[config.mk]
export PLATFORM = ihp-sg13g2
export DESIGN_NAME = intr_ctrl_flat
export DESIGN_NICKNAME = d
export VERILOG_FILES = /design/src/rtl/intr_ctrl_pkg.sv /design/src/rtl/intr_ctrl_if.sv /design/src/rtl/intr_ctrl_timer.sv /design/src/rtl/intr_ctrl.sv /design/src/flat_wrapper.sv
export SDC_FILE = /design/constraint.sdc
export NUM_CORES = 1
export LEC_CHECK = 0
export BUFFER_PORTS_ARGS = -buffer_cell sg13g2_buf_2
export CAP_MARGIN = 20
export CORE_MARGIN = 20
export CORE_UTILIZATION = 45
export CTS_BUF_LIST = sg13g2_buf_8
export DETAILED_ROUTE_END_ITERATION = 10
export PLACE_DENSITY = 0.78
export SYNTH_ARGS = -nofsm -noshare
export SYNTH_HDL_FRONTEND = slang
export SYNTH_SLANG_ARGS = --single-unit
[constraint.sdc]
create_clock -name clk -period 4.4 [get_ports clk]
set_clock_uncertainty 0.2 [all_clocks]
set_input_delay 0.22 -clock clk [delete_from_list [all_inputs] [get_ports clk]]
set_output_delay 0.22 -clock clk [all_outputs]
set_load 0.005 [all_outputs]
[src/rtl/intr_ctrl_pkg.sv]
// Shared constants and the FSM state encoding for the interrupt controller.
package lib_intr;

  // Number of interrupt sources. The top index is the internal timer.
  localparam int N_SRC       = 4;
  // Width of the internal cause index.
  localparam int CAUSE_W     = $clog2(N_SRC);
  // Width of the cause value as the CPU reads it.
  localparam int CAUSE_OUT_W = 32;
  // Width of the timer period and counter.
  localparam int TMR_W       = 32;

  // Controller states.
  typedef enum logic [1:0] {
    IDLE    = 2'd0,
    REQ     = 2'd1,
    SERVICE = 2'd2
  } state_e;

endpackage

[src/rtl/intr_ctrl_if.sv]
// CPU-facing signal bundle of the interrupt controller.
//
// Handshake: the controller raises irq (registered) and holds cause stable
// while the request is outstanding. The CPU answers with a one-cycle take
// pulse when it vectors to the handler, which drops irq on the next cycle.
// When the handler finishes, the CPU sends a one-cycle ack pulse, which
// clears the pending bit of the serviced cause. take is honoured only while
// a request is outstanding and ack only while a cause is being serviced;
// at any other time both are ignored.
interface intr_ctrl_if #(
  parameter int N_SRC = lib_intr::N_SRC
);
  import lib_intr::*;

  logic [N_SRC-2:0]       src_pulse;
  logic                   intr_en;
  logic                   take;
  logic                   ack;
  logic                   mask_we;
  logic [N_SRC-1:0]       mask_wdata;
  logic                   tmr_we;
  logic [TMR_W-1:0]       tmr_wdata;
  logic                   irq;
  logic [CAUSE_OUT_W-1:0] cause;
  logic [N_SRC-1:0]       pending;
  logic [1:0]             state;

  // Controller side.
  modport slave (
    input  src_pulse, intr_en, take, ack, mask_we, mask_wdata, tmr_we, tmr_wdata,
    output irq, cause, pending, state
  );

  // CPU / stimulus side.
  modport master (
    output src_pulse, intr_en, take, ack, mask_we, mask_wdata, tmr_we, tmr_wdata,
    input  irq, cause, pending, state
  );

endinterface

[src/rtl/intr_ctrl_timer.sv]
// Periodic timer: a down-counter that emits a one-cycle tick each time it
// reaches zero, then reloads period - 1. A period of 0 stops the timer.
module intr_timer #(
  parameter int W = lib_intr::TMR_W
) (
  input  logic         clk,
  input  logic         reset,
  input  logic         we,
  input  logic [W-1:0] wdata,
  output logic         tick
);

  logic [W-1:0] r_period;
  logic [W-1:0] r_count;
  logic         w_tick;

  // Terminal count is decoded from registered state, so a write landing on
  // the same cycle cannot suppress the tick that is already due.
  assign w_tick = (r_period != '0) && (r_count == '0);
  assign tick   = w_tick;

  // Period register and down-counter; a write always wins over the reload.
  always_ff @(posedge clk) begin
    if (reset) begin
      r_period <= '0;
      r_count  <= '0;
    end else if (we) begin
      r_period <= wdata;
      r_count  <= (wdata == '0) ? '0 : wdata - W'(1);
    end else if (w_tick) begin
      r_count  <= r_period - W'(1);
    end else if (r_count != '0) begin
      r_count  <= r_count - W'(1);
    end
  end

endmodule

[src/rtl/intr_ctrl.sv]
// Interrupt controller: latches source events into a pending register,
// selects the lowest-index enabled source, and runs a request/service
// handshake with the CPU.
module intr_ctrl #(
  parameter int N_SRC = lib_intr::N_SRC
) (
  input  logic      clk,
  input  logic      reset,
  intr_ctrl_if.slave bus
);
  import lib_intr::*;

  localparam int CW = (N_SRC > 1) ? $clog2(N_SRC) : 1;

  localparam logic [1:0] S_IDLE    = 2'(IDLE);
  localparam logic [1:0] S_REQ     = 2'(REQ);
  localparam logic [1:0] S_SERVICE = 2'(SERVICE);

  logic [1:0]       r_state;
  logic [1:0]       w_state_nxt;
  logic             r_irq;
  logic [CW-1:0]    r_cause;
  logic [CW-1:0]    w_win_idx;
  logic             w_any;
  logic             w_start;
  logic [N_SRC-1:0] r_pending;
  logic [N_SRC-1:0] r_mask;
  logic [N_SRC-1:0] w_event;
  logic [N_SRC-1:0] w_clr;
  logic [N_SRC-1:0] w_elig;
  logic             w_tick;

  intr_timer #(
    .W (TMR_W)
  ) u_timer (
    .clk   (clk),
    .reset (reset),
    .we    (bus.tmr_we),
    .wdata (bus.tmr_wdata),
    .tick  (w_tick)
  );

  // The timer occupies the highest source index.
  assign w_event = {w_tick, bus.src_pulse};
  assign w_elig  = r_pending & r_mask;

  // Fixed priority: the lowest set index of the eligible vector wins.
  always_comb begin
    w_win_idx = '0;
    w_any     = |w_elig;
    for (int i = N_SRC - 1; i >= 0; i--) begin
      if (w_elig[i]) begin
        w_win_idx = CW'(i);
      end
    end
  end

  // Clear of the serviced cause, only on an ack that arrives in SERVICE.
  always_comb begin
    w_clr = '0;
    if ((r_state == S_SERVICE) && bus.ack) begin
      w_clr[r_cause] = 1'b1;
    end
  end

  assign w_start = w_any && bus.intr_en;

  // Next-state logic; take and ack are only looked at in their own state.
  always_comb begin
    w_state_nxt = r_state;
    case (r_state)
      S_IDLE: begin
        if (w_start) begin
          w_state_nxt = S_REQ;
        end
      end
      S_REQ: begin
        if (bus.take) begin
          w_state_nxt = S_SERVICE;
        end else if (!bus.intr_en) begin
          w_state_nxt = S_IDLE;
        end
      end
      S_SERVICE: begin
        if (bus.ack) begin
          w_state_nxt = S_IDLE;
        end
      end
      default: begin
        w_state_nxt = S_IDLE;
      end
    endcase
  end

  // State, registered irq and cause; cause is captured only on entry to REQ
  // so it stays frozen through the request and the service.
  always_ff @(posedge clk) begin
    if (reset) begin
      r_state <= S_IDLE;
      r_irq   <= 1'b0;
      r_cause <= '0;
    end else begin
      r_state <= w_state_nxt;
      r_irq   <= (w_state_nxt == S_REQ);
      if ((r_state == S_IDLE) && w_start) begin
        r_cause <= w_win_idx;
      end
    end
  end

  // Pending latch: a new event beats a clear landing on the same bit.
  always_ff @(posedge clk) begin
    if (reset) begin
      r_pending <= '0;
    end else begin
      r_pending <= (r_pending & ~w_clr) | w_event;
    end
  end

  // Mask register; a write becomes visible to the eligibility check next cycle.
  always_ff @(posedge clk) begin
    if (reset) begin
      r_mask <= '0;
    end else if (bus.mask_we) begin
      r_mask <= bus.mask_wdata;
    end
  end

  assign bus.irq     = r_irq;
  assign bus.cause   = {{(CAUSE_OUT_W - CW){1'b0}}, r_cause};
  assign bus.pending = r_pending;
  assign bus.state   = r_state;

endmodule

[src/flat_wrapper.sv]
// flat-port wrapper written by rule: the top's interface ports become plain ports
module intr_ctrl_flat import lib_intr::*;
#(
  parameter int N_SRC = lib_intr::N_SRC
)
  (clk, reset, bus_src_pulse, bus_intr_en, bus_take, bus_ack, bus_mask_we, bus_mask_wdata, bus_tmr_we, bus_tmr_wdata, bus_irq, bus_cause, bus_pending, bus_state);
  intr_ctrl_if #(.N_SRC(N_SRC)) bus_i ();
  input  logic clk;
  input  logic reset;
  input wire logic [$bits(bus_i.src_pulse)-1:0] bus_src_pulse;
  input wire logic [$bits(bus_i.intr_en)-1:0] bus_intr_en;
  input wire logic [$bits(bus_i.take)-1:0] bus_take;
  input wire logic [$bits(bus_i.ack)-1:0] bus_ack;
  input wire logic [$bits(bus_i.mask_we)-1:0] bus_mask_we;
  input wire logic [$bits(bus_i.mask_wdata)-1:0] bus_mask_wdata;
  input wire logic [$bits(bus_i.tmr_we)-1:0] bus_tmr_we;
  input wire logic [$bits(bus_i.tmr_wdata)-1:0] bus_tmr_wdata;
  output wire logic [$bits(bus_i.irq)-1:0] bus_irq;
  output wire logic [$bits(bus_i.cause)-1:0] bus_cause;
  output wire logic [$bits(bus_i.pending)-1:0] bus_pending;
  output wire logic [$bits(bus_i.state)-1:0] bus_state;
  assign bus_i.src_pulse = bus_src_pulse;
  assign bus_i.intr_en = bus_intr_en;
  assign bus_i.take = bus_take;
  assign bus_i.ack = bus_ack;
  assign bus_i.mask_we = bus_mask_we;
  assign bus_i.mask_wdata = bus_mask_wdata;
  assign bus_i.tmr_we = bus_tmr_we;
  assign bus_i.tmr_wdata = bus_tmr_wdata;
  assign bus_irq = bus_i.irq;
  assign bus_cause = bus_i.cause;
  assign bus_pending = bus_i.pending;
  assign bus_state = bus_i.state;
  intr_ctrl #(.N_SRC(N_SRC)) u_core (.clk(clk), .reset(reset), .bus(bus_i));
endmodule
[ihp-sg13g2_excerpts/config.mk]
# Some lines of ihp-sg13g2/config.mk
# A value set with ?= is a default, which the design's own settings replace.
export DONT_USE_CELLS += \
sg13g2_lgcp_1 \
sg13g2_sighold \
sg13g2_slgcp_1 \
sg13g2_dfrbp_2
export CORE_MARGIN ?= 17.5
export PLACE_DENSITY ?= 0.65
export MIN_ROUTING_LAYER    ?= Metal2
export MAX_ROUTING_LAYER    ?= Metal5
[ihp-sg13g2_excerpts/tech.lef]
# Some lines of ihp-sg13g2/lef/sg13g2_tech.lef
LAYER Metal2
  TYPE ROUTING ;
  DIRECTION VERTICAL ;
  PITCH 0.48 ;
  WIDTH 0.20 ;
END Metal2
LAYER Metal3
  TYPE ROUTING ;
  DIRECTION HORIZONTAL ;
  PITCH 0.42 ;
  WIDTH 0.20 ;
END Metal3
LAYER Metal4
  TYPE ROUTING ;
  DIRECTION VERTICAL ;
  PITCH 0.48 ;
  WIDTH 0.20 ;
END Metal4
LAYER Metal5
  TYPE ROUTING ;
  DIRECTION HORIZONTAL ;
  PITCH 0.42 ;
  WIDTH 0.20 ;
END Metal5
# Some lines of ihp-sg13g2/lef/sg13g2_stdcell.lef
SITE CoreSite
  CLASS CORE ;
  SIZE 0.48 BY 3.78 ;
END CoreSite
[ihp-sg13g2_excerpts/setRC.tcl]
# Some lines of ihp-sg13g2/setRC.tcl
# Resistance in kohm and capacitance in pF, per um of wire. Final timing uses extracted values instead.
set_layer_rc -layer Metal2 -resistance 2.53519E-03 -capacitance 1.69121E-04
set_layer_rc -layer Metal3 -resistance 1.54329E-03 -capacitance 1.82832E-04
set_layer_rc -layer Metal4 -resistance 6.31424E-04 -capacitance 1.66454E-04
set_layer_rc -layer Metal5 -resistance 6.84051E-04 -capacitance 8.57431E-05
set_wire_rc -signal -resistance 2.07259E-03 -capacitance 1.73072E-04
set_wire_rc -clock -resistance 2.48603E-03 -capacitance 1.44812E-04
[ihp-sg13g2_excerpts/cells.lib]
/* Excerpt of the cell library that the flow read, with its values unchanged. It holds, for a
   selection of cell families, the type with the most instances after synthesis (run 1). Some cells
   of the worst setup path after synthesis (run 1) are included. Some of that path's arcs have their
   delay table, with only the index points near the path's slews and loads. Where several tables fit
   an arc's edges, the slowest sets its delay; tables that set no delay on this path are left out.
   The other tables are samples, cut to their first index points. Other cells, attributes and tables
   are omitted. */
/* ihp-sg13g2/lib/sg13g2_stdcell_typ_1p20V_25C.lib */
library (sg13g2_stdcell_typ_1p20V_25C) {
  delay_model : table_lookup;
  capacitive_load_unit (1,pf);
  leakage_power_unit : "1pW";
  time_unit : "1ns";
  voltage_unit : "1V";
  nom_temperature : 25;
  nom_voltage : 1.2;
  operating_conditions (sg13g2_stdcell_typ_1p20V_25C) {
    process : 1;
    temperature : 25;
    voltage : 1.2;
  }
  power_lut_template (POWER_7x7ds1) {
    variable_1 : input_transition_time;
    variable_2 : total_output_net_capacitance;
  }
  lu_table_template (TIMING_DELAY_7x7ds1) {
    variable_1 : input_net_transition;
    variable_2 : total_output_net_capacitance;
  }
  power_lut_template (passive_POWER_7x1ds1) {
    variable_1 : input_transition_time;
  }
  cell (sg13g2_a21o_1) {
    area : 12.7008;
    pin (X) {
      direction : "output";
      function : "((A1*A2)+B1)";
      timing () {
        related_pin : "B1";
        timing_sense : positive_unate;
        timing_type : combinational;
        when : "(A1 * !A2)";
        cell_fall (TIMING_DELAY_7x7ds1) {
          index_1 ("0.0186, 0.0966");
          index_2 ("0.001, 0.0234, 0.039");
          values ( \
            "0.0901402, 0.154753, 0.190701", \
            "0.12255, 0.187535, 0.223801" \
          );
        }
      }
    }
    pin (A1) {
      direction : "input";
      capacitance : 0.00271758;
    }
    pin (A2) {
      direction : "input";
      capacitance : 0.00280734;
    }
    pin (B1) {
      direction : "input";
      capacitance : 0.00263163;
    }
  }
  cell (sg13g2_a21oi_1) {
    area : 9.072;
    cell_leakage_power : 114.477;
    pin (Y) {
      direction : "output";
      function : "!((A1*A2)+B1)";
    }
    pin (A1) {
      direction : "input";
      capacitance : 0.00301392;
    }
    pin (A2) {
      direction : "input";
      capacitance : 0.00304949;
    }
    pin (B1) {
      direction : "input";
      capacitance : 0.00287829;
    }
  }
  cell (sg13g2_buf_16) {
    area : 45.36;
    pin (X) {
      direction : "output";
      function : "A";
      timing () {
        related_pin : "A";
        timing_sense : positive_unate;
        timing_type : combinational;
        cell_rise (TIMING_DELAY_7x7ds1) {
          index_1 ("0.0186, 0.0966");
          index_2 ("0.001, 0.3744");
          values ( \
            "0.0559696, 0.129942", \
            "0.09361, 0.168776" \
          );
        }
      }
    }
    pin (A) {
      direction : "input";
      capacitance : 0.0170499;
    }
  }
  cell (sg13g2_buf_4) {
    area : 14.5152;
    pin (X) {
      direction : "output";
      function : "A";
      timing () {
        related_pin : "A";
        timing_sense : positive_unate;
        timing_type : combinational;
        cell_fall (TIMING_DELAY_7x7ds1) {
          index_1 ("0.0186, 0.0966");
          index_2 ("0.001, 0.0936");
          values ( \
            "0.0624446, 0.126646", \
            "0.0998451, 0.165055" \
          );
        }
      }
    }
    pin (A) {
      direction : "input";
      capacitance : 0.00370215;
    }
  }
  cell (sg13g2_buf_8) {
    area : 23.5872;
    pin (X) {
      direction : "output";
      function : "A";
      timing () {
        related_pin : "A";
        timing_sense : positive_unate;
        timing_type : combinational;
        cell_rise (TIMING_DELAY_7x7ds1) {
          index_1 ("0.0186, 0.0966");
          index_2 ("0.001, 0.1872");
          values ( \
            "0.0558704, 0.128711", \
            "0.0936785, 0.167695" \
          );
        }
      }
    }
    pin (A) {
      direction : "input";
      capacitance : 0.00856578;
    }
  }
  cell (sg13g2_dfrbpq_1) {
    area : 48.9888;
    cell_leakage_power : 510.516;
    pin (Q) {
      direction : "output";
      function : "IQ";
    }
    pin (CLK) {
      direction : "input";
      capacitance : 0.00276968;
      internal_power () {
        rise_power (passive_POWER_7x1ds1) {
          index_1 ("0.0186, 0.0966, 0.174");
          values ( \
            "0.0110468, 0.0106605, 0.0106869" \
          );
        }
      }
    }
    pin (D) {
      direction : "input";
      capacitance : 0.00141962;
    }
    pin (RESET_B) {
      direction : "input";
      capacitance : 0.00508666;
    }
    ff (IQ,IQN) {
      clear : "RESET_B'";
      clocked_on : "CLK";
      next_state : "D";
    }
  }
  cell (sg13g2_nand2_1) {
    area : 7.2576;
    cell_leakage_power : 81.2456;
    pin (Y) {
      direction : "output";
      function : "!(A*B)";
      internal_power () {
        related_pin : "B";
        rise_power (POWER_7x7ds1) {
          index_1 ("0.0186, 0.0966");
          index_2 ("0.001, 0.0234");
          values ( \
            "0.00191815, 0.00206323", \
            "0.00176814, 0.00192937" \
          );
        }
      }
    }
    pin (A) {
      direction : "input";
      capacitance : 0.00288593;
    }
    pin (B) {
      direction : "input";
      capacitance : 0.00297812;
    }
  }
  cell (sg13g2_nand3_1) {
    area : 9.072;
    pin (Y) {
      direction : "output";
      function : "!(A*B*C)";
      timing () {
        related_pin : "C";
        timing_sense : negative_unate;
        timing_type : combinational;
        cell_rise (TIMING_DELAY_7x7ds1) {
          index_1 ("0.0966, 0.174, 0.3294");
          index_2 ("0.001, 0.0234, 0.039");
          values ( \
            "0.0617536, 0.139592, 0.184045", \
            "0.0792797, 0.175198, 0.224006", \
            "0.102656, 0.231595, 0.291776" \
          );
        }
      }
    }
    pin (A) {
      direction : "input";
      capacitance : 0.00287977;
    }
    pin (B) {
      direction : "input";
      capacitance : 0.00300949;
    }
    pin (C) {
      direction : "input";
      capacitance : 0.00297917;
    }
  }
  cell (sg13g2_nor2_1) {
    area : 7.2576;
    pin (Y) {
      direction : "output";
      function : "!(A+B)";
      timing () {
        related_pin : "A";
        timing_sense : negative_unate;
        timing_type : combinational;
        cell_fall (TIMING_DELAY_7x7ds1) {
          index_1 ("0.0186, 0.0966");
          index_2 ("0.001, 0.0234");
          values ( \
            "0.025147, 0.0766595", \
            "0.0514367, 0.123247" \
          );
        }
      }
    }
    pin (A) {
      direction : "input";
      capacitance : 0.00304068;
    }
    pin (B) {
      direction : "input";
      capacitance : 0.00291906;
    }
  }
  cell (sg13g2_o21ai_1) {
    area : 9.072;
    cell_leakage_power : 126.64;
    pin (Y) {
      direction : "output";
      function : "!((A1+A2)*B1)";
    }
    pin (A1) {
      direction : "input";
      capacitance : 0.00337155;
    }
    pin (A2) {
      direction : "input";
      capacitance : 0.0033406;
    }
    pin (B1) {
      direction : "input";
      capacitance : 0.00320963;
    }
  }
  cell (sg13g2_or3_1) {
    area : 12.7008;
    pin (X) {
      direction : "output";
      function : "(A+B+C)";
      timing () {
        related_pin : "B";
        timing_sense : positive_unate;
        timing_type : combinational;
        cell_fall (TIMING_DELAY_7x7ds1) {
          index_1 ("0.0186, 0.0966");
          index_2 ("0.001, 0.0234, 0.039");
          values ( \
            "0.128107, 0.203094, 0.240933", \
            "0.156272, 0.231527, 0.269774" \
          );
        }
      }
    }
    pin (A) {
      direction : "input";
      capacitance : 0.00259423;
    }
    pin (B) {
      direction : "input";
      capacitance : 0.00252763;
    }
    pin (C) {
      direction : "input";
      capacitance : 0.00240308;
    }
  }
}
* Word-level counts from Yosys, hierarchy flattened *
Index checks and enable logic that the tools add are counted.

word-level totals
  register bits = 77
  word-level logic and storage cells = 47
  bits of input ports = 46
  output and inout port bits = 39

operators by class
  $add $sub $neg = 3
  equal/unequal tests = 3
  mux-type cells = 16
  reductions and logical operators = 12
  $lt $le $gt $ge = 2
  bitwise operators = 4

operators by type and width
  operator                                                    count
  2-to-1 mux 32 bit                                           4
  subtractor 32 x 1 -> 32 bit, second input constant          3
  logical NOT 32 bit                                          2
  nonzero test 32 bit                                         2
  2-to-1 mux 2 bit                                            8
  AND 4 bit                                                   2
  case mux 2 bit (3 select lines)                             1
  logical AND 1 bit                                           5
  equality test 2 x 1 -> 1 bit, second input constant         2
  2-to-1 mux 4 bit                                            1
  inverter 4 bit                                              1
  OR 4 bit                                                    1
  OR reduction 4 bit                                          1
  less-than comparator 2 x 3 -> 1 bit, second input constant  1
  nonzero test 3 bit                                          1
  demux 1 bit (select 2 bit)                                  1
  equality test 2 bit, second input constant                  1
  >= comparator 2 x 1 -> 1 bit, second input constant         1
  logical NOT 2 bit                                           1
  2-to-1 mux 1 bit                                            1

* Logic depth before layout (Yosys ltp) *
Gate-level depths: netlist (run 1).

  depth after elaboration = 8
  mapped depth = 12
  gate-level depth less buffers = 7

* Cells and area by module *
Synthesis (run 1) repeated with hierarchy kept, for this count alone.

unflattened totals
  cells, all modules = 695
  area total of the unflattened synthesis = 9,688.6 um2

modules (own cells, without submodules)
  module      times used  area an instance (um2)  cells each  sequential area each (um2)
  intr_timer  1           8,407.7                 599         3,135.3
  intr_ctrl   1           1,280.9                 96          587.9

* Least setup slack after synthesis (run 1) *
Ideal clock, no wire load.

  kind = input port to flip-flop
  start point = in bus_tmr_wdata[0]
  end point = reg u_core.u_timer.r_count[19]
  library setup time = 120 ps
  setup slack = 2,459 ps
  data arrival time = 1,621 ps
  stages = 12
  path buffers = 5
  path through = buf_4 or4_1 buf_4 or3_1 buf_4 nor4_2 nand4_1 nand3_1 buf_8 buf_16 nor2_1 a21o_1

on the way
  cells in the longest elaborated chain, start to end = 3

RTL lines
  element                                                                   line                   source
  from (decl)                                                               flat_wrapper.sv:17     input wire logic [$bits(bus_i.tmr_wdata)-1:0] bus_tmr_wdata;
  subtractor 32 x 1 -> 32 bit / logical NOT 32 bit (equally long branches)  intr_ctrl_timer.sv:29  r_count <= (wdata == '0) ? '0 : wdata - W'(1);
  2-to-1 mux 32 bit *                                                       intr_ctrl_timer.sv:29
  2-to-1 mux 32 bit *                                                       intr_ctrl_timer.sv:27  end else if (we) begin
  to (signal assigned)                                                      intr_ctrl_timer.sv:29
  to (signal assigned)                                                      intr_ctrl_timer.sv:31  r_count <= r_period - W'(1);
  to (signal assigned)                                                      intr_ctrl_timer.sv:33  r_count <= r_count - W'(1);
  to (decl)                                                                 intr_ctrl_timer.sv:14  logic [W-1:0] r_count;

Mark *: on every way between the ends. The rest lies on a longest branch, timed or not.
A chain may end at the register's enable or synchronous reset.

* Worst setup path in the final report (run 1) *
  start point = in bus_tmr_wdata[1]
  end point = reg u_core.u_timer.r_count[2]

The elaborated chain is that of the path after synthesis.

* Use of the excerpt's cells after synthesis (run 1) *
cells by type
  cell              count  area (um2)
  nand2_1           101    733.0
  dfrbpq_1          76     3,723.1
  a21oi_1           74     671.3
  o21ai_1           54     489.9
  nor2_1            35     254.0
  a21o_1            23     292.1
  nand3_1           20     181.4
  buf_4             6      87.1
  buf_8             3      70.8
  or3_1             2      25.4
  buf_16            1      45.4
  other types (24)  252    2,563.3
  all cells         647    9,136.9

* Slew, load and delay along the worst setup path after synthesis (run 1) *
Ideal clock, no wire load.

launch
  kind = input port to flip-flop
  input arrival = 0.2200 ns

arc by arc
  cell     arc    edges       input transition (ns)  fanout  load capacitance (pF)  cell delay (ns)  output arrival (ns)
  buf_4    A->X   fall->fall  0.0000                 6       0.0203                 0.0668           0.2868
  or4_1    A->X   fall->fall  0.0298                 1       0.0036                 0.2000           0.4868
  buf_4    A->X   fall->fall  0.0438                 6       0.0195                 0.0874           0.5742
  or3_1    B->X   fall->fall  0.0307                 1       0.0036                 0.1410           0.7152
  buf_4    A->X   fall->fall  0.0361                 8       0.0308                 0.0916           0.8068
  nor4_2   B->Y   fall->rise  0.0385                 7       0.0211                 0.2338           1.0406
  nand4_1  B->Y   rise->fall  0.2428                 3       0.0078                 0.1908           1.2314
  nand3_1  C->Y   fall->rise  0.1465                 1       0.0087                 0.1038           1.3352
  buf_8    A->X   rise->rise  0.0780                 4       0.0262                 0.0946           1.4298
  buf_16   A->X   rise->rise  0.0292                 10      0.0322                 0.0673           1.4971
  nor2_1   A->Y   rise->fall  0.0225                 1       0.0026                 0.0301           1.5272
  a21o_1   B1->X  fall->fall  0.0252                 1       0.0014                 0.0941           1.6213

end of the path
  data arrival time = 1.6213 ns
  required time = 4.0803 ns
  setup slack = 2.4589 ns

==> impl_metrics.json, run 1 <==
{
  "cts_tree": "built",
  "cts_root_buf": "buf_8",
  "timing.final.ws_setup_ns": 1.47,
  "overflow": 0,
  "yosysTopAreaCell": "dfrbpq_1",
  "seqPwrFrac_pct": 59.8,
  "period_needed_ns": 2.93,
  "crit_path_end_kind": "register",
  "coreArea_um2": 19300,
  "route.detailed.drc": 0,
  "wl_per_cell_um": 24.5,
  "vias_per_cell": 6.16,
  "synth_area_leaders": "dfrbpq_1, nand2_1, a21oi_1",
  "layout_common_cells": "nand2_1, dfrbpq_1, tiehi, a21oi_1",
  "worstPathRequired_ns": 4.31,
  "insertedDiodeCount": 0,
  "io_buffers": 54,
  "synth_top_area_share_pct": 40.7,
  "rrSetupSlack_ns": 1.79,
  "die_h_um": 182,
  "start_kind": "primary input",
  "drt_first_pass_iters": 5,
  "tightest_slew_ns": 0.551,
  "final_common_cell": "nand2_1",
  "violations": "fanout limit",
  "numCtsBuffers": 17,
  "worstSetupPathType": "primary input to register",
  "gp_congestion": 0.516,
  "worstHoldStart": "bus_tmr_wdata[11]",
  "switching_share_pct": 19.8,
  "drive_above_1_share_pct": 9.59,
  "clock_sinks": 76,
  "fin_area_um2": 11000,
  "grtUsageTotal_pct": 8.19,
  "critPathLaunch": "bus_tmr_wdata[1]",
  "clock_latency_ns": 0.23,
  "area_growth_syn_to_layout_pct": 20.0,
  "start_util_pct": 47.3,
  "final-setup-viol-count": 0,
  "grt_pass1_wl_mm": 31.9,
  "slew_headroom_pct": 78.0,
  "fanout_violations": 1,
  "comb_power_share_pct": 12.1,
  "cp_data_arrival_time_ns": 2.84,
  "pre_cts_ws_ns": 1.62,
  "wl_mm": 20.2,
  "min_path_cells": 3,
  "rows": 36,
  "die-area_um2": 33300,
  "finalHoldViolations": 0,
  "r2r_end": "u_core.u_timer.r_count[25]$_SDFFE_PP0P_",
  "power.density_nw_per_um2": 154,
  "status": "complete, but fails checks",
  "synth.avg_cell_area_um2": 14.1,
  "drt-initial-drc-count": 275,
  "synth_cell_types": 35,
  "cts_max_level": 4,
  "fmax_mhz": 342,
  "finalCritPeriodShare_pct": 66.5,
  "grt_pass1_vias": 4965,
  "grt_setup_unrepaired": "no",
  "synth_ff_type": "dfrbpq_1",
  "reg2reg_from": "u_core.u_timer.r_count[0]$_SDFFE_PP0P_",
  "synth-seq-cells": 76,
  "nNetsFinal": 868,
  "ctsLongestPathBuffers": 2,
  "vias": 5075,
  "reg2reg_depth": 9,
  "cap_viol_max_count": 0,
  "grt_max_degree": 17,
  "fin_setup_tns_ns": 0,
  "whs_ns": 0.0126,
  "cts_resized": 0,
  "yosys_warnings": 1,
  "synthCells": 647,
  "clkPwrFrac_pct": 28.0,
  "slew_viol_final": 0,
  "ys_seq_area_share_pct": 40.7,
  "min_path_type": "primary input to register",
  "p_switching_mw": 0.335,
  "taps": 0,
  "critPathMaxFanout": 8,
  "fin_total_pwr_mw": 1.69,
  "ios": 85,
  "netlist_area_um2": 9140,
  "clk_pin_slew_ns": 0.03,
  "antenna_found_initial": 0,
  "placed_cell_area_um2": 9960,
  "dp_hpwl_mm": 15.9,
  "p_int_mw": 1.36,
  "min_to": "u_core.u_timer.r_period[11]$_SDFFE_PP0P_",
  "leakage_nw": 571,
  "ant_nets": 0,
  "die-width_um": 182,
  "ir_worst_vdd_v": 0.00209
}
## cells in the mapped netlist (all sizes together), types with 18 or more instances
library cell  count
nand4            19
nand2b           19
dfrbpq           76
a21o             23
buf              70
a21oi            77
nor2             35
nand3            20
nor3             18
o21ai            54
nand2           102
nor4             23
## worst max-delay path, stage by stage
cell and delay, ns:
dlygate4sd3_1 0.36, buf_2 0.10, or4_1 0.30, or3_1 0.33, nor4_2 0.38, nand4_1 0.38, nand3_1 0.29, buf_1 0.25
nor2_1 0.10, a21o_1 0.12
## routing by layer
layer / routed length [um] / track usage (%)
Metal2: 10900 / 21.4
Metal3: 8310 / 12.1
Metal4: 1050 / 0.404
Metal5: 11 / 0
## what timing repair did
item / in CTS / in global routing
hold buffers: 36 / 0
setup endpoints to repair: 0 / 0
hold endpoints to repair: 35 / 0
setup buffers: 0 / 0
## stage by stage
stage / utilization [%] / cells
global placement: 51.5 / 767
finish: 56.7 / 824
global route: 56.7 / 824
CTS: 56.7 / 824
detailed placement: 51.5 / 767
floorplan: - / 751
## worst max-delay path by stage
stage                                                          to  slack (ns)  cells after the start
after floorplan           u_core.u_timer.r_count[19]$_SDFFE_PP0P_        2.46                     12
after global placement     u_core.u_timer.r_count[2]$_SDFFE_PP0P_        1.66                      9
after detailed placement   u_core.u_timer.r_count[2]$_SDFFE_PP0P_        1.62                      9
after CTS                  u_core.u_timer.r_count[2]$_SDFFE_PP0P_        1.49                     10
after global routing       u_core.u_timer.r_count[2]$_SDFFE_PP0P_        1.33                     10
final                      u_core.u_timer.r_count[2]$_SDFFE_PP0P_        1.47                     10
## logic make-up after synthesis
group | count (synthesis) | synth area share (%)
DFF | 76 | 40.7
and+or+nand+nor | 286 | 28.1
other | 2 | 0.159
xor gates and xnor gates | 25 | 3.97
AOI/OAI and AO/OA | 170 | 18.5
buffers and inverters | 86 | 8.14
muxes | 2 | 0.397
## state kept, by name, indices dropped and copies added (netlist names)
signal	count
u_core.bus.irq	1
u_core.bus.pending	4
u_core.bus.state	1
u_core.r_cause	2
u_core.r_mask	4
u_core.u_timer.r_count	32
u_core.u_timer.r_period	32
## power by group through the flow
stage,clock network (mW),logic (mW),registers [mW]
final,0.474,0.205,1.01
after global routing,0.508,0.226,1.02
after CTS,0.484,0.199,1.01
after global placement,0,0.174,1.02
after detailed placement,0,0.178,1.02
after floorplan,0,0.140,1.01
## final cells by class
type	count	area, um^2
fill	1097	8370
multi-input combinational	483	4660
sequential	76	3720
timing repair buffer	122	1310
tie	106	769
clock buffer	17	401
inverter	16	87.1
clock inverter	4	21.8
Power figures use the tool's default switching activity.
==> run 2, diff against run 1 <==
--- a/config.mk
+++ b/config.mk
@@ -11,7 +11,7 @@
 export CORE_UTILIZATION = 45
 export CTS_BUF_LIST = sg13g2_buf_8
 export DETAILED_ROUTE_END_ITERATION = 10
-export PLACE_DENSITY = 0.78
+export PLACE_DENSITY = 0.81
 export SYNTH_ARGS = -nofsm -noshare
 export SYNTH_HDL_FRONTEND = slang
 export SYNTH_SLANG_ARGS = --single-unit
==> constraint.sdc (replaced) <==
create_clock -name clk -period 2.6 [get_ports clk]
set_clock_uncertainty 0.2 [all_clocks]
set_input_delay 0.13 -clock clk [delete_from_list [all_inputs] [get_ports clk]]
set_output_delay 0.13 -clock clk [all_outputs]
set_load 0.005 [all_outputs]
==> run 2 against run 1 <==
The run still ends with fanout limit unresolved. Routed wire length fell by 0.85%. Register-to-register slack got worse by 1.5 ns. Design area rose by 3.2%. Global-route usage rose by 0.11 points. Worst hold slack improved by 0.016 ns. Core utilization rose by 1.8 points. Largest power group unchanged. Highest routed layer unchanged.
==> impl_metrics.json, run 2 (synthesized netlist as in run 1, its figures left out) <==
{
  "status": "complete, but fails checks",
  "violations": "fanout limit",
  "die-area_um2": 33300,
  "finalHoldViolations": 0,
  "fin_setup_tns_ns": 0,
  "wl_mm": 20.1,
  "switching_share_pct": 19.6,
  "cp.buffers_inverters": 3,
  "timing.final.ws_setup_ns": 0.209,
  "min_path_type": "primary input to register",
  "cp_cell_sequence": "dlygate4sd3_1 > buf_2 > or4_1 > or3_1 > nor4_2 > nand4_1 > nand3_1 > buf_1 > o21ai_1 > a21o_1",
  "comb_power_share_pct": 12.6,
  "slew_viol_final": 0,
  "grt_pass1_vias": 5161,
  "power.density_nw_per_um2": 254,
  "start_util_pct": 47.3,
  "critPathLaunch": "bus_tmr_wdata[0]",
  "final-setup-viol-count": 0,
  "critPathMaxFanout": 8,
  "slew_headroom_pct": 84.3,
  "ios": 85,
  "grtUsageTotal_pct": 8.30,
  "wl_per_cell_um": 23.6,
  "p_switching_mw": 0.565,
  "coreArea_um2": 19300,
  "cts_max_level": 4,
  "drt-initial-drc-count": 238,
  "reg2reg_from": "u_core.u_timer.r_count[25]$_SDFFE_PP0P_",
  "critPathSlowestCell": "dlygate4sd3_1",
  "fin_area_um2": 11300,
  "clock_sinks": 76,
  "cts_tree": "built",
  "seqPwrFrac_pct": 59.5,
  "nNetsFinal": 893,
  "start_kind": "primary input",
  "pre_cts_ws_ns": 0.343,
  "antenna_found_initial": 0,
  "grt_pass1_wl_mm": 32.2,
  "finalCritPeriodShare_pct": 91.9,
  "drive_above_1_share_pct": 9.78,
  "worstSetupPathType": "primary input to register",
  "crit_path_end_kind": "register",
  "grt_setup_unrepaired": "no",
  "placed_cell_area_um2": 10000,
  "io_buffers": 54,
  "layout_common_cells": "nand2_1, dfrbpq_1, tiehi, a21oi_1, buf_2",
  "clk_pin_slew_ns": 0.03,
  "die_h_um": 182,
  "rrSetupSlack_ns": 0.29,
  "clkPwrFrac_pct": 27.8,
  "cp_data_arrival_time_ns": 2.30,
  "taps": 0,
  "dp_hpwl_mm": 15.6,
  "tightest_slew_ns": 0.394,
  "slowest_delay_ns": 0.36,
  "area_growth_syn_to_layout_pct": 23.9,
  "cts_root_buf": "buf_8",
  "drt_first_pass_iters": 4,
  "clock_latency_ns": 0.23,
  "worstPathRequired_ns": 2.51,
  "grt_max_degree": 17,
  "vias_per_cell": 5.95,
  "reg_top3": "u_core.u_timer.r_count (32), u_core.u_timer.r_period (32)",
  "period_needed_ns": 2.39,
  "ant_nets": 0,
  "cap_viol_max_count": 0,
  "vias": 5054,
  "insertedDiodeCount": 0,
  "leakage_nw": 562,
  "fmax_mhz": 418,
  "dpl.cell_count": 774,
  "final_cells": 849,
  "ir_worst_vdd_v": 0.00401,
  "overflow": 0,
  "p_int_mw": 2.31,
  "route.detailed.drc": 0,
  "die-width_um": 182,
  "final_util_pct": 58.5,
  "ctsLongestPathBuffers": 2,
  "n_fill_cell": 1055,
  "fanout_violations": 1,
  "gp_congestion": 0.520,
  "numCtsBuffers": 17,
  "rows": 36,
  "critical-path-top-delay-family": "simple AND/OR/NAND/NOR gates",
  "final_common_cell": "nand2_1",
  "worstHoldStart": "bus_ack"
}
==> run 2: changes by cell type in the layout (fill, tap and decap cells not counted) <==
cell / delta
buf_1: +3
dlygate4sd3_1: +18
buf_2: +4
==> run 2: path summary, 6_finish.rpt <==
check                                            end  depth (start not counted)
max          u_core.u_timer.r_count[17]$_SDFFE_PP0P_                         10
max reg2reg  u_core.u_timer.r_count[26]$_SDFFE_PP0P_                          9
min                 u_core.bus.pending[2]$_SDFF_PP0_                          4
min reg2reg           u_core.r_cause[0]$_SDFFE_PP0P_                          2
==> run 2: per-stage QoR <==
stage | hold slack, ns | power, mW
3_3_place_gp | 0.0961 | 2.02
4_1_cts | 0.00784 | 2.88
2_1_floorplan | 0.0245 | 1.94
3_5_place_dp | 0.0953 | 2.03
6_report | 0.0288 | 2.88
5_1_grt | 0.0150 | 2.98
==> run 2: cell type report <==
class | instances | area [um^2] | share of cell area (%)
sequential | 76 | 3720 | 32.9
inverter | 16 | 87.1 | 0.769
multi-input combinational | 483 | 4660 | 41.1
tie | 106 | 769 | 6.80
timing repair buffer | 147 | 1660 | 14.7
clock inverter | 4 | 21.8 | 0.192
clock buffer | 17 | 401 | 3.54
==> run 2: routing by layer <==
layer   GRT usage (%)  routed length [um]  vias to the layer above
Metal3           13.1                8830                      155
Metal4          0.121                 844                        2
Metal2           20.9               10400                     2313
Metal1              -                   -                     2584
Metal5              0                  16                        -
==> run 2: power groups by stage <==
stage / sequential [mW] / combinational, mW / clock (mW)
detailed placement: 1.72 / 0.303 / 0
finish: 1.71 / 0.363 / 0.801
global placement: 1.72 / 0.299 / 0
global route: 1.72 / 0.404 / 0.860
floorplan: 1.71 / 0.236 / 0
CTS: 1.71 / 0.353 / 0.817
==> run 2: timing repair <==
item                                    in CTS  in global routing
endpoints found under the setup margin       0                  0
setup buffers                                0                  0
gates resized for setup                      0                  0
hold endpoints to repair                    60                  0
hold buffers                                54                  0
==> run 2: tightest hold or removal path, cell delays in order <==
cell	delay (ns)
buf_2	0.07
nand4_1	0.06
a21oi_1	0.07
nor2_1	0.05
